$ cat src/rtl/bpsk_demodulator.sv
// Coherent BPSK demodulator: multiplies each accepted sample by a phase-locked
// reference sine, integrates over one symbol and emits a hard/soft decision.
module bpsk_demodulator #(
  parameter int DATA_WIDTH        = 8,
  parameter int SINE_RESOLUTION   = 32,
  parameter int CYCLES_PER_SYMBOL = 1
) (
  input  logic                  clk,
  input  logic                  rst_n,
  input  logic                  enable,
  input  logic                  sync,
  input  logic                  sample_valid,
  input  logic [DATA_WIDTH-1:0] sample_in,
  input  logic                  bit_ready,
  output logic                  bit_valid,
  output logic                  bit_out,
  output logic [DATA_WIDTH-1:0] soft_out,
  output logic                  overrun,
  output logic                  locked
);

  localparam int PERIOD_LEN = 2 * SINE_RESOLUTION;
  localparam int SYMBOL_LEN = PERIOD_LEN * CYCLES_PER_SYMBOL;
  localparam int SYM_W      = $clog2(SYMBOL_LEN);
  localparam int PROD_W     = 2 * DATA_WIDTH;
  localparam int ACC_W      = PROD_W + SYM_W;
  localparam int PH_W       = $clog2(PERIOD_LEN);
  localparam int PER_W      = (CYCLES_PER_SYMBOL > 1) ? $clog2(CYCLES_PER_SYMBOL) : 1;
  localparam logic [PH_W-1:0]  PH_LAST  = PH_W'(PERIOD_LEN - 1);
  localparam logic [PER_W-1:0] PER_LAST = PER_W'(CYCLES_PER_SYMBOL - 1);
  localparam longint PI_Q30 = 64'sd3373259426;

  // Elaboration-time sine table in Q30 fixed point (Taylor series on the
  // folded angle <= pi/2), rounded half-up to the sample amplitude.
  function automatic logic [SINE_RESOLUTION*DATA_WIDTH-1:0] build_lut();
    logic [SINE_RESOLUTION*DATA_WIDTH-1:0] lut;
    longint x, x2, term, s, amp;
    int     k2;
    lut = '0;
    amp = (64'sd1 <<< (DATA_WIDTH - 1)) - 64'sd1;
    for (int k = 0; k < SINE_RESOLUTION; k++) begin
      k2   = (2 * k > SINE_RESOLUTION) ? SINE_RESOLUTION - k : k;
      x    = (PI_Q30 * k2) / SINE_RESOLUTION;
      x2   = (x * x) >>> 30;
      term = x;
      s    = x;
      for (int n = 1; n <= 8; n++) begin
        term = -(((term * x2) >>> 30) / ((2 * n) * (2 * n + 1)));
        s    = s + term;
      end
      lut[k*DATA_WIDTH +: DATA_WIDTH] =
        DATA_WIDTH'((amp * s + (64'sd1 <<< 29) + 64'sd4096) >>> 30);
    end
    return lut;
  endfunction

  localparam logic [SINE_RESOLUTION*DATA_WIDTH-1:0] SINE_LUT = build_lut();

  // Full-period reference: second half is the negated first half.
  logic signed [DATA_WIDTH-1:0] sine_rom [PERIOD_LEN];
  for (genvar k = 0; k < SINE_RESOLUTION; k++) begin : g_rom
    assign sine_rom[k]                   = SINE_LUT[k*DATA_WIDTH +: DATA_WIDTH];
    assign sine_rom[k + SINE_RESOLUTION] = -SINE_LUT[k*DATA_WIDTH +: DATA_WIDTH];
  end

  typedef enum logic {IDLE = 1'b0, INTEGRATE = 1'b1} state_t;
  state_t state;

  logic [PH_W-1:0]          phase, phase_used, phase_next;
  logic [PER_W-1:0]         period, period_used, period_next;
  logic                     accept, abort, last;
  logic signed [PROD_W-1:0] product, prod_q;
  logic                     prod_valid, prod_last;
  logic [ACC_W-1:0]         acc, acc_base, dec_sum;
  logic                     acc_done, dec_valid;

  always_comb begin
    accept      = sample_valid && enable && (state == INTEGRATE || sync);
    phase_used  = sync ? '0 : phase;
    period_used = sync ? '0 : period;
    last        = (phase_used == PH_LAST) && (period_used == PER_LAST);
    phase_next  = (phase_used == PH_LAST) ? '0 : phase_used + PH_W'(1);
    period_next = period_used;
    if (phase_used == PH_LAST)
      period_next = (period_used == PER_LAST) ? '0 : period_used + PER_W'(1);
    // A sync that lands exactly on a symbol boundary is not a restart.
    abort    = (state == INTEGRATE) &&
               (!enable || (sample_valid && sync && (phase != '0 || period != '0)));
    acc_base = acc_done ? '0 : acc;
    product  = PROD_W'($signed(sample_in)) * PROD_W'(sine_rom[phase_used]);
  end

  always_ff @(posedge clk or negedge rst_n) begin
    if (!rst_n) begin
      state      <= IDLE;
      locked     <= 1'b0;
      phase      <= '0;
      period     <= '0;
      prod_q     <= '0;
      prod_valid <= 1'b0;
      prod_last  <= 1'b0;
      acc        <= '0;
      acc_done   <= 1'b0;
      dec_sum    <= '0;
      dec_valid  <= 1'b0;
      bit_valid  <= 1'b0;
      bit_out    <= 1'b0;
      soft_out   <= '0;
      overrun    <= 1'b0;
    end else begin
      if (!enable) begin
        state  <= IDLE;
        locked <= 1'b0;
        phase  <= '0;
        period <= '0;
      end else if (accept) begin
        state  <= INTEGRATE;
        locked <= 1'b1;
        phase  <= phase_next;
        period <= period_next;
      end

      prod_valid <= accept;
      if (accept) begin
        prod_q    <= product;
        prod_last <= last;
      end

      // acc_done marks acc as a completed symbol sum for exactly one cycle.
      if (abort) begin
        acc      <= '0;
        acc_done <= 1'b0;
      end else if (prod_valid) begin
        acc      <= acc_base + {{SYM_W{prod_q[PROD_W-1]}}, prod_q};
        acc_done <= prod_last;
      end else if (acc_done) begin
        acc      <= '0;
        acc_done <= 1'b0;
      end

      dec_valid <= acc_done;
      if (acc_done)
        dec_sum <= acc;

      // Valid/ready: outputs frozen while bit_valid && !bit_ready; a transfer
      // happens on an edge with both high; a decision arriving while frozen is lost.
      if (dec_valid) begin
        if (bit_valid && !bit_ready) begin
          overrun <= 1'b1;
        end else begin
          bit_valid <= 1'b1;
          bit_out   <= dec_sum[ACC_W-1];
          soft_out  <= dec_sum[ACC_W-1 -: DATA_WIDTH];
        end
      end else if (bit_valid && bit_ready) begin
        bit_valid <= 1'b0;
      end
    end
  end

endmodule

$ cat config.mk
export PLATFORM = ihp-sg13g2
export DESIGN_NAME = bpsk_demodulator
export DESIGN_NICKNAME = d
export VERILOG_FILES = /design/src/rtl/bpsk_demodulator.sv
export SDC_FILE = /design/constraint.sdc
export NUM_CORES = 1
export LEC_CHECK = 0
export BUFFER_PORTS_ARGS = -buffer_cell sg13g2_buf_2
export CORE_MARGIN = 20
export CORE_UTILIZATION = 30
export CTS_CLUSTER_SIZE = 5
export DETAILED_ROUTE_END_ITERATION = 10
export SLEW_MARGIN = 20
export SYNTH_ARGS = -nofsm -noshare
export SYNTH_HDL_FRONTEND = slang
export SYNTH_SLANG_ARGS = --single-unit
$ cat constraint.sdc
create_clock -name clk -period 4.92 [get_ports clk]
set_clock_uncertainty 0.2 [all_clocks]
set_input_delay 0.246 -clock clk [delete_from_list [all_inputs] [get_ports clk]]
set_output_delay 0.246 -clock clk [all_outputs]
set_load 0.05 [all_outputs]
# --- Yosys cells after proc, flatten, opt, wreduce, memory -nomap -nowiden ---
# Memories as Yosys holds them, arrays and structs flattened.
# Index checks and enable logic that the tools add are counted.
op_classes:
  n_addsub: 3
  multipliers: 1
  div_mod_pow: 0
  magnitude_cmp: 1
  n_eq_ne: 3
  shifts: 0
  n_mux: 21
  n_bitwise: 3
  reduce_logical: 18
ops:
  columns: ["cell", "n"]
  rows:
  - ["two-way mux 22 bit", 3]
  - ["two-way mux 6 bit", 4]
  - ["adder 22 bit", 1]
  - ["multiplier 8 x 8 -> 16 bit", 1]
  - ["two-way mux 8 bit", 2]
  - ["two-way mux 1 bit", 12]
  - ["logical AND 1 bit", 8]
  - [">= comparator 7 bit, second input constant", 1]
  - ["inverter 6 -> 7 bit", 1]
  - ["adder 6 x 1 -> 6 bit, second input constant", 1]
  - ["equality test 6 bit, second input constant", 1]
  - ["AND reduction 2 bit", 3]
  - ["nonzero test 6 bit", 1]
  - ["logical OR 1 bit", 3]
  - ["logical NOT 1 bit", 2]
  - ["!= test 2 x 1 -> 1 bit, second input constant", 1]
  - ["!= test 2 bit, second input constant", 1]
  - ["inverter 1 bit", 2]
  - ["nonzero test 2 bit", 1]
  - ["adder 1 bit, second input constant", 1]
word_totals:
  ff_bits: 83
  latch_bits: 0
  ram_bits: 0
  mem_bits_ro: 512
  out_inout_bits: 12
  memories: 1
mem_list:
  columns: ["name", "depth", "word_bits", "rd", "rd_clocked_by_memory_dff", "wr", "line_no", "rtl"]
  rows:
  - ["(no name shown)", 64, 8, 1, 0, 0, "90", "product = PROD_W'($signed(sample_in)) * PROD_W'(sine_rom[phase_used]);"]

# --- Longest topological paths before layout ---
# Gate-level depths: netlist of the first run.
depth:
  depth_word: 6
  ltp_mapped: 27
  ltp_nobuf: 20

# --- Worst setup path before layout of the first run ---
# No wires, ideal clock.
synth_timing:
  path_type: "reg2reg"
  startpoint: "reg phase[3]"
  endpoint: "reg prod_q[12]"
  setup_time_ns: 0.126
  arrival_ns: 3.307
  t_required_ns: 4.594
  slack_ns: 1.287
  path_stages_with_launch: 24
  n_path_buf: 3
  cell_sequence: "dfrbpq_1 > buf_16 > nor2b_2 > nor4_1 > or4_1 > a221oi_1 > buf_8 > nand2_2 > a21o_1 > a221oi_1 > xor2_1 > xor2_1 > xnor2_1 > mux2_2 > a221oi_1 > a221oi_1 > a221oi_1 > or2_1 > buf_2 > a21o_1 > a21oi_1 > nor4_1 > xnor2_1 > o21ai_1"
synth_via:
  elab_chain_len: 6
synth_rtl:
  columns: ["item", "line_no", "rtl"]
  rows:
  - ["from (decl)", "69", "logic [PH_W-1:0] phase, phase_used, phase_next;"]
  - ["from (signal assigned)", "119", "phase <= phase_next;"]
  - ["two-way mux 6 bit", "79", "phase_used = sync ? '0 : phase;"]
  - ["inverter 6 -> 7 bit (not written as such)", "90", null]
  - ["memory (64 x 8 bit)", null, null]
  - ["two-way mux 8 bit (not written as such) (2 in a row)", "90", null]
  - ["multiplier 8 x 8 -> 16 bit", "90", null]
  - ["to (signal assigned)", "125", "prod_q <= product;"]
  - ["to (decl)", "72", "logic signed [PROD_W-1:0] product, prod_q;"]
# No other way between the ends. The select of a mux whose other input is x is not followed.
# A chain may end at the register's enable or synchronous reset.

# --- Worst setup path after layout of the first run ---
layout_timing:
  startpoint: "reg phase[0]"
  endpoint: "reg prod_q[12]"
# The elaborated chain is that of the path after synthesis.

==> metrics.txt, run 1 <==
worst slew pin tran=0.597 ns; Seq cells post-synth=67; relative slew slack=~76%; Net Count, Synth=approximately 1.2k; Area growth, synth to finish=5.67%; chip height=257 um; DR iter-0 viols=570; Main synth FF type=dfrbpq_1; RSZ-0062 raised after global routing=no; clk sinks=67; Final Max Tran Viols=0; CP startpoint kind=flop; Final GP Congestion=between 0.4 and 0.5; Worst-path clk slew=0.03 ns; share of cells above drive strength 1=under 10%; number of CTS-inserted buffers=17; final non-filler cell total=~1.2k; maximum vdd drop=~2600 uV; # IOs=26; # DRC=0; fin crit period=approximately 4.5 ns; Well Taps=0; PortBufs=25; diode count=0; initial antenna violation count=0; core area=~46,000 um2; period utilization=between 90 and 100%; post-synthesis sequential area ratio=a little under a quarter; Setup-failing EPs final=0; setup bufs post-CTS=0; final setup TNS=0 ns; total gr overflow=0; starting density of the core=30.8%; CP Class=flop to flop; Mean Syn Cell Area=around 12 um2; Leak Pwr=1990 nW; number of global-route vias before repair=~7.6k; # H-tree levels=4; # placed instances=roughly 1.2k; largest net degree at the start of global routing=17; row cnt=56; Cell variety after synth=38; WL/cell=~23 um; P per Cell Area=roughly 140 nW/um2; Die X=around 260 um; final WL=between 20,000 and 30,000 um; drt pass-1 iters=4; Longest Clk Path Bufs=2; area leader, netlist=dfrbpq_1; via count=around 8k; Gate Count Post-Synth=roughly 1.2k; CP endpoint kind=flop; status=finished, violations left; WP data arrival=4.46 ns; failing checks=fanout limit; # fillers=approximately 3.1k; area share of the largest cell type after synthesis=between 20% and 30%; clock latency on the worst-skew pair=0.29 ns; Antenna Nets Post-Route=0; DR vias/cell=between 6 and 7; type of the worst min-delay path=flop to flop; Nets=roughly 1.2k; Syn. warnings=1; pins over their fanout limit=1; fmax=approximately 220 MHz; die area=around 66,000 um2; final hold violation count=0; synth top area cells=dfrbpq_1 23%, xnor2_1 9.2%, o21ai_1 8.4%, nand2_1 7.9%, nor2_1 5.9%; critical path fanouts, max=8; All-Layer GR Usage=between 5 and 6%; mapped cell area=around 14,000 um2; CTS tree=built; CTS Root Cell=buf_8; DP HPWL=around 23,000 um; CP required=4.89 ns; max-cap viol count=0; first-pass GRT wire length=45,900 um
-- final cells by class --
| type | instances | area (um2) | area share [%] |
|---|---|---|---|
| clock inverters | 13 | 70.8 | 0.473 |
| inverters | 41 | 223 | 1.49 |
| clock buffers | 17 | 749 | 5.01 |
| multi-input cells | 966 | 9750 | 65.2 |
| repair buffers | 110 | 880 | 5.89 |
| flip-flops and latches | 67 | 3280 | 22.0 |
-- metal layers --
metal	track usage (%)	routed length [um]	vias up
Metal5	0	9	-
Metal4	0.0330	882	4
Metal3	9.56	13400	203
Metal2	13.5	14100	3620
Metal1	-	-	4074
-- placed cells by master (no fill, tap or decap), types with 2 or more instances in the layout --
cell type	instances
buf_1	81
buf_2	25
nand2b_1	25
or3_1	7
nand2_1	154
nor2b_2	2
or4_1	3
nor2_1	116
and4_1	2
and3_1	10
nor3_2	3
nand3_1	42
xor2_1	40
dfrbpq_1	67
inv_1	54
mux2_2	2
nand4_1	11
buf_16	16
xnor2_1	90
and2_1	36
mux2_1	25
nand2_2	4
or2_1	13
o21ai_1	131
a221oi_1	19
nor2b_1	41
a21oi_1	83
nor3_1	26
nor4_1	10
a22oi_1	23
nand3b_1	5
dlygate4sd3_1	4
a21o_1	39
-- cells by family after synthesis --
| logic type | after synthesis | share of synthesized area [%] |
|---|---|---|
| simple gates | 513 | 30.9 |
| compound gates | 295 | 20.9 |
| buf+inv | 138 | 7.92 |
| xor+xnor | 130 | 13.3 |
| flops | 67 | 23.2 |
| mux | 28 | 3.76 |
-- cells in the mapped netlist, drive strengths merged, types with 10 or more instances --
cell type,count
or2,13
nor3,29
and2,36
nor2b,43
a21o,39
xnor2,90
nor2,117
nand3,42
xor2,40
mux2,27
a221oi,19
buf,97
dfrbpq,67
nand4,11
and3,10
a21oi,83
nand2b,26
nor4,11
inv,41
a22oi,23
nand2,158
o21ai,131
-- path summary, 6_finish.rpt --
| check | start | to | slack (ns) | depth (start not counted) |
|---|---|---|---|---|
| max | phase[0] | prod_q[12] | 0.43 | 23 |
| min | overrun | overrun | 0.08 | 2 |
| max reg2reg | phase[0] | prod_q[12] | 0.43 | 23 |
| min reg2reg | overrun | overrun | 0.08 | 2 |
| max in group asynchronous | rst_n | acc[15] | 3.46 | 5 |
| min in group asynchronous | rst_n | acc[2] | 0.36 | 2 |
-- report_power, final --
part / internal (mW) / switching [mW] / total [mW]
logic: 0.178 / 0.223 / 0.401
registers: 0.867 / 0.0646 / 0.931
clock network: 0.494 / 0.203 / 0.698
-- critical path, stage by stage, from the launching register on --
cell and delay [ns]:
dfrbpq_1 0.22, buf_1 0.18, buf_1 0.14, nor2b_2 0.19, a221oi_1 0.10, nand3b_1 0.14
a221oi_1 0.35, buf_1 0.25, nand2b_1 0.14, nand2_1 0.07, a221oi_1 0.18, xor2_1 0.24
xor2_1 0.20, xnor2_1 0.17, mux2_2 0.23, a221oi_1 0.20, a221oi_1 0.19, a221oi_1 0.15
or2_1 0.20, a21o_1 0.14, a21oi_1 0.06, nor4_1 0.21, xnor2_1 0.13, o21ai_1 0.07
-- flip-flops by register name, indices dropped and copies added, names as in the netlist --
name / count
acc: 22
prod_q: 15
dec_sum: 8
soft_out: 7
phase: 6
acc_done: 1
bit_out: 1
bit_valid: 1
dec_valid: 1
overrun: 1
period: 1
prod_last: 1
prod_valid: 1
state: 1
-- repair_timing --
action	CTS	global route
hold endpoints to repair	6	0
gates resized for setup	0	0
hold buffers	4	0
-- stage by stage --
step / cell area, um2 / worst slack [ns] / total power, mW / hold slack [ns] / util [%]
after floorplan: 14200 / 1.29 / 1.25 / -0.00893 / -
after global placement: 14100 / 0.554 / 1.32 / 0.0704 / 30.6
after detailed placement: 14100 / 0.509 / 1.33 / 0.0716 / 30.6
after CTS: 15000 / 0.493 / 2.04 / 0.0813 / 32.6
after global routing: 15000 / 0.110 / 2.12 / 0.105 / 32.6
final: 15000 / 0.431 / 2.03 / 0.0803 / 32.6
(Power assumes the default switching activity.)
==> run 2: changes to the inputs <==
Settings changed: BUFFER_PORTS_ARGS -buffer_cell sg13g2_buf_2 to not set, DONT_BUFFER_PORTS set to 1.
==> metrics.txt, run 2 (synthesis results as in run 1) <==
status=finished, violations left; failing checks=fanout limit; CP endpoint kind=flop; final hold violation count=0 (unchanged); fmax=223 MHz (about the same); DR iter-0 viols=378 (-34%); crit-path cells=buf_1 > buf_1 > nand2b_1 > a21oi_1 > nor4_1 > nor4_1 > buf_1 > or4_1 > nand4_1 > xnor2_1 > and2_1 > a221oi_1 > nand4_1 > nand4_1 > a221oi_1 > a221oi_1 > a221oi_1 > o21ai_1 > a21o_1 > nand3_1 > a221oi_1 > a21o_1 > a21o_1; first-pass GRT wire length=44,800 um (-2.4%); Final Max Tran Viols=0 (unchanged); fin crit period=4.48 ns (-0.00391 ns); # H-tree levels=4 (unchanged); Leak Pwr=2010 nW (+0.92%); commonest non-fill, non-tap cell in the layout=nand2_1; WP data arrival=4.47 ns (about the same); Top Usage Layer GRT=Metal2; commonest non-fill, non-tap cells in the layout=154 x nand2_1, 131 x o21ai_1, 116 x nor2_1, 90 x xnor2_1, 83 x a21oi_1; core area=45,900 um2 (unchanged); period utilization=91.2% (about the same); Final GP Congestion=0.474 (-3.6%); share of cells above drive strength 1=2.62% (-2.0 points); drt pass-1 iters=4 (unchanged); DP HPWL=21,500 um (-5.7%); Seq pwr share=46.5% (+0.6 points); R2R cell count=23 (unchanged); type of the worst min-delay path=input port to flop; pins over their fanout limit=1 (unchanged); critical path fanouts, max=8 (unchanged); WL/cell=23.7 um (+1.4%); Worst-path clk slew=0.03 ns (about the same); Top Registers=acc: 22 flops, prod_q: 15 flops, dec_sum: 8 flops; Logic pwr share=18.9% (-0.9 points); PortBufs=0 (-100%); RSZ-0062 raised after global routing=no; Top reg by flops=acc; routing usage on Metal4=0.00659% (-0.026 points); Area growth, synth to finish=3.78%; clock share of power=34.7% (+0.3 points); CTS tree=built; DR vias/cell=6.47 (-0.58%); CP startpoint kind=flop; Critical R2R Capture=prod_q[14]; final WL=28,000 um (-1.3%); row cnt=56 (unchanged); Metal2 Usage GRT=12.6% (-0.88 points); max reg flops=22 (unchanged); Most common cell on crit path=a221oi_1; CP Class=flop to flop; total gr overflow=0 (unchanged); Antenna Nets Post-Route=0 (unchanged); initial antenna violation count=0 (unchanged); Crit path max-delay family=compound AO/OA/AOI/OAI gates; slowest CP cell=nor4_1; Crit path largest cell delay=0.47 ns (+0.12 ns); via count=7,642 (-3.3%); worst slew pin tran=0.586 ns (-0.0117 ns); number of global-route vias before repair=7,525 (-1.1%); Nets=1,184 (-2.7%); Worst Hold Launch=sample_in[1]; Internal=1.53 mW (-0.27%); CP required=4.90 ns (about the same); Switching Fraction=23.8% (-0.39 points); setup bufs post-CTS=0 (unchanged); hold path depth=3 (+1); Critical R2R Launch=phase[4]; FF-to-FF setup slack=0.44 ns (about the same); max-cap viol count=0 (unchanged); Setup-failing EPs final=0 (unchanged); CP bufs+invs=3 (unchanged); # DRC=0 (unchanged); starting density of the core=30.8% (unchanged); clk sinks=67 (unchanged); Sw Pwr=0.479 mW (-2.4%); largest net degree at the start of global routing=68 (+51); CTS Hold Bufs=6 (+2); final setup TNS=0 ns (unchanged); relative slew slack=76.6% (+0.47 points); final worst-path setup slack=0.435 ns (+0.00391 ns); Worst Hold Endpoint=prod_q[2]; All-Layer GR Usage=5.48% (-0.19 points); maximum vdd drop=4000 uV (+55%); number of CTS-inserted buffers=17 (unchanged); Longest Clk Path Bufs=2 (unchanged); Die X=257 um (unchanged); clock latency on the worst-skew pair=0.30 ns (about the same); CTS Root Cell=buf_8; Well Taps=0 (unchanged); diode count=0 (unchanged); chip height=257 um (unchanged); die area=66,100 um2 (unchanged); GR Util Metal3=9.58% (+0.021 points); Place WS=0.553 ns (+0.0440 ns); P per Cell Area=137 nW/um2 (+1.0%); # IOs=26 (unchanged); Gates resized, CTS repair=0 (unchanged)
[run 2: layout make-up]
type / instances / area, um2
fillers: 3093 / 31200
multi-input cells: 966 / 9750
flip-flops and latches: 67 / 3280
clock buffers: 17 / 749
repair buffers: 77 / 613
inverters: 41 / 223
clock inverters: 13 / 70.8
[run 2: stage by stage]
step | std cells | utilization, % | instance area [um2] | power [mW] | hold WS (ns)
after floorplan | 1171 | - | 14200 | 1.25 | -0.00893
after global placement | 1133 | 29.8 | 13700 | 1.30 | 0.0655
after detailed placement | 1133 | 29.8 | 13700 | 1.31 | 0.0714
after CTS | 1169 | 31.8 | 14600 | 2.02 | 0.000881
after global routing | 1181 | 32.0 | 14700 | 2.11 | 0.0263
final | 1181 | 32.0 | 14700 | 2.02 | 0.0164
[run 2: worst max path at each step]
stage | to | cells after the start | slack, ns | from
after floorplan | prod_q[12] | 23 | 1.29 | phase[3]
after global placement | prod_q[12] | 23 | 0.65 | phase[4]
after detailed placement | prod_q[14] | 23 | 0.55 | phase[4]
after CTS | prod_q[14] | 23 | 0.52 | phase[4]
after global routing | prod_q[13] | 23 | 0.11 | phase[4]
final | prod_q[14] | 23 | 0.44 | phase[4]
[run 2: metal layers]
metal   wire (um)  part of all wire [%]
Metal5          8                 0.029
Metal3      13400                    48
Metal4        806                   2.9
Metal2      13800                    49
[run 2: tightest hold or removal path, delay by kind of cell]
family           cells  cell delay (ns)
AND/OR/NAND/NOR      1             0.05
AO/OA/AOI/OAI        2             0.17
[run 2: power by group through the flow]
stage | combinational (mW) | clock, mW | sequential [mW]
finish | 0.380 | 0.699 | 0.937
global route | 0.425 | 0.734 | 0.948
CTS | 0.376 | 0.705 | 0.941
detailed placement | 0.363 | 0 | 0.943
global placement | 0.355 | 0 | 0.941
floorplan | 0.345 | 0 | 0.905
==> run 3: changes to the inputs <==
--- a/config.mk
+++ b/config.mk
@@ -7,3 +7,2 @@
 export LEC_CHECK = 0
-export CORE_MARGIN = 20
 export CORE_UTILIZATION = 30
==> constraint.sdc (replaced) <==
create_clock -name clk -period 4.92 [get_ports clk]
set_clock_uncertainty 0.2 [all_clocks]
set_input_delay 1.23 -clock clk [delete_from_list [all_inputs] [get_ports clk]]
set_output_delay 1.23 -clock clk [all_outputs]
set_load 0.05 [all_outputs]
==> metrics.txt, run 3 (synthesis results as in run 1) <==
status=finished, violations left; failing checks=fanout limit; Sw Pwr=0.472 mW (-1.3%); initial antenna violation count=0 (unchanged); slowest CP cell=o21ai_1; Critical R2R Capture=prod_q[13]; P per Cell Area=138 nW/um2 (+0.56%); row cnt=57 (+1.8%); Longest Clk Path Bufs=2 (unchanged); FF-to-FF setup slack=0.48 ns (+0.04 ns); commonest non-fill, non-tap cell in the layout=nand2_1; CP required=4.88 ns (-0.02 ns); Area growth, synth to finish=2.71%; final WL=27,500 um (-1.8%); Worst-path clk slew=0.03 ns (about the same); PortBufs=0 (unchanged); Top Registers=acc: 22 flops, prod_q: 15 flops, dec_sum: 8 flops; DP HPWL=21,200 um (-1.2%); largest net degree at the start of global routing=68 (unchanged); # fillers=3,182 (+2.9%); # H-tree levels=4 (unchanged); clock share of power=35.0% (+0.3 points); DR vias/cell=6.52 (+0.82%); WL/cell=23.6 um (-0.57%); hold path depth=2 (-1); commonest non-fill, non-tap cells in the layout=154 x nand2_1, 131 x o21ai_1, 116 x nor2_1, 90 x xnor2_1, 83 x a21oi_1; CP startpoint kind=input port; drt pass-1 iters=4 (unchanged); Final GP Congestion=0.476 (+0.27%); CTS Hold Bufs=0 (-6); crit-path cells=inv_1 > nand2_1 > o21ai_1 > a221oi_1 > buf_1 > o21ai_1 > mux2_1 > and2_1 > and3_1 > a221oi_1 > nand4_1 > nand4_1 > a221oi_1 > a221oi_1 > a221oi_1 > o21ai_1 > a21o_1 > nand3_1 > a221oi_1 > xnor2_1 > o21ai_1; Top reg by flops=acc; Crit path max-delay family=compound AO/OA/AOI/OAI gates; core area=46,600 um2 (+1.6%); worst slew pin tran=0.506 ns (-0.0792 ns); CTS tree=built; Seq pwr share=46.6% (about the same); WP data arrival=4.47 ns (about the same); # DRC=0 (unchanged); Logic pwr share=18.4% (-0.5 points); Critical R2R Launch=phase[1]; # IOs=26 (unchanged); RSZ-0062 raised after global routing=no; DR iter-0 viols=391 (+3.4%); fmax=222 MHz (-0.48%); Crit path largest cell delay=0.31 ns (-0.16 ns); Worst Hold Launch=prod_last; Final Max Tran Viols=0 (unchanged); Leak Pwr=2050 nW (+2.2%); pins over their fanout limit=1 (unchanged); Gates resized, CTS repair=0 (unchanged); fin crit period=4.51 ns (+0.0216 ns); chip height=252 um (-1.9%); diode count=0 (unchanged); All-Layer GR Usage=5.71% (+0.23 points); critical path fanouts, max=23 (+15); total gr overflow=0 (unchanged); CP bufs+invs=2 (-1); max-cap viol count=0 (unchanged); maximum vdd drop=4320 uV (+7.9%); Well Taps=0 (unchanged); Die X=252 um (-1.9%); R2R cell count=24 (+4.3%); share of cells above drive strength 1=2.83% (+0.20 points); setup bufs post-CTS=0 (unchanged); max reg flops=22 (unchanged); CP endpoint kind=flop; die area=63,600 um2 (-3.9%); first-pass GRT wire length=45,500 um (+1.4%); clk sinks=67 (unchanged); Antenna Nets Post-Route=0 (unchanged); starting density of the core=30.3% (-0.47 points); number of CTS-inserted buffers=17 (unchanged); period utilization=91.6% (+0.44 points); Internal=1.53 mW (-0.23%); relative slew slack=79.8% (+3.2 points); final setup TNS=0 ns (unchanged); via count=7,613 (-0.38%); final hold violation count=0 (unchanged); final non-filler cell total=1,167 (-1.2%); Switching Fraction=23.6% (-0.20 points); Setup-failing EPs final=0 (unchanged); Nets=1,170 (-1.2%); number of global-route vias before repair=7,525 (unchanged); CP Class=input port to flop; # placed instances=1,137 (+0.35%); Worst Hold Endpoint=acc_done; CTS Root Cell=buf_8; clock latency on the worst-skew pair=0.29 ns (about the same); type of the worst min-delay path=flop to flop; Most common cell on crit path=a221oi_1
## run 3: worst min-delay path, cell delays in order, from the launching register on
cell and delay (ns):
dfrbpq_1 0.18, nand2_1 0.04, nor2_1 0.03
## run 3: worst max path at each step
stage	start	endpoint	slack, ns	depth (start not counted)
final	sync	prod_q[13]	0.41	21
after global routing	phase[0]	prod_q[13]	0.05	24
after floorplan	sync	prod_q[12]	0.46	22
after global placement	sync	prod_q[13]	0.25	21
after detailed placement	sync	prod_q[13]	0.16	21
after CTS	sync	prod_q[13]	0.46	21
## run 3: layout make-up
cell class | count | area [um2] | area share [%]
clock buffers | 17 | 749 | 5.16
clock inverters | 13 | 70.8 | 0.487
inverters | 41 | 223 | 1.54
multi-input cells | 966 | 9750 | 67.1
flip-flops and latches | 67 | 3280 | 22.6
repair buffers | 63 | 461 | 3.17
## run 3: power groups by stage
stage	combinational, mW	clock [mW]	sequential, mW
finish	0.369	0.701	0.935
global route	0.413	0.737	0.945
CTS	0.366	0.713	0.936
detailed placement	0.364	0	0.940
global placement	0.354	0	0.939
floorplan	0.345	0	0.905
## run 3: routing by layer
metal / vias up / wire [um] / GRT usage (%) / share of wire, %
Metal5: - / 0 / 0 / 0
Metal4: 0 / 827 / 0.176 / 3.0
Metal2: 3475 / 13700 / 13.5 / 50
Metal1: 3980 / - / - / -
Metal3: 158 / 13000 / 9.55 / 47
## run 3: through the flow
step                total power [mW]  cell area [um2]  util, %  hold WS, ns  setup WS, ns
CTS                             2.02            14500     31.2       0.0852         0.458
global placement                1.29            13700     29.4       0.0793         0.249
finish                          2.01            14500     31.2       0.0820         0.414
detailed placement              1.30            13700     29.4       0.0788         0.157
global route                    2.10            14500     31.2        0.109        0.0520
floorplan                       1.25            14200        -     -0.00893         0.464
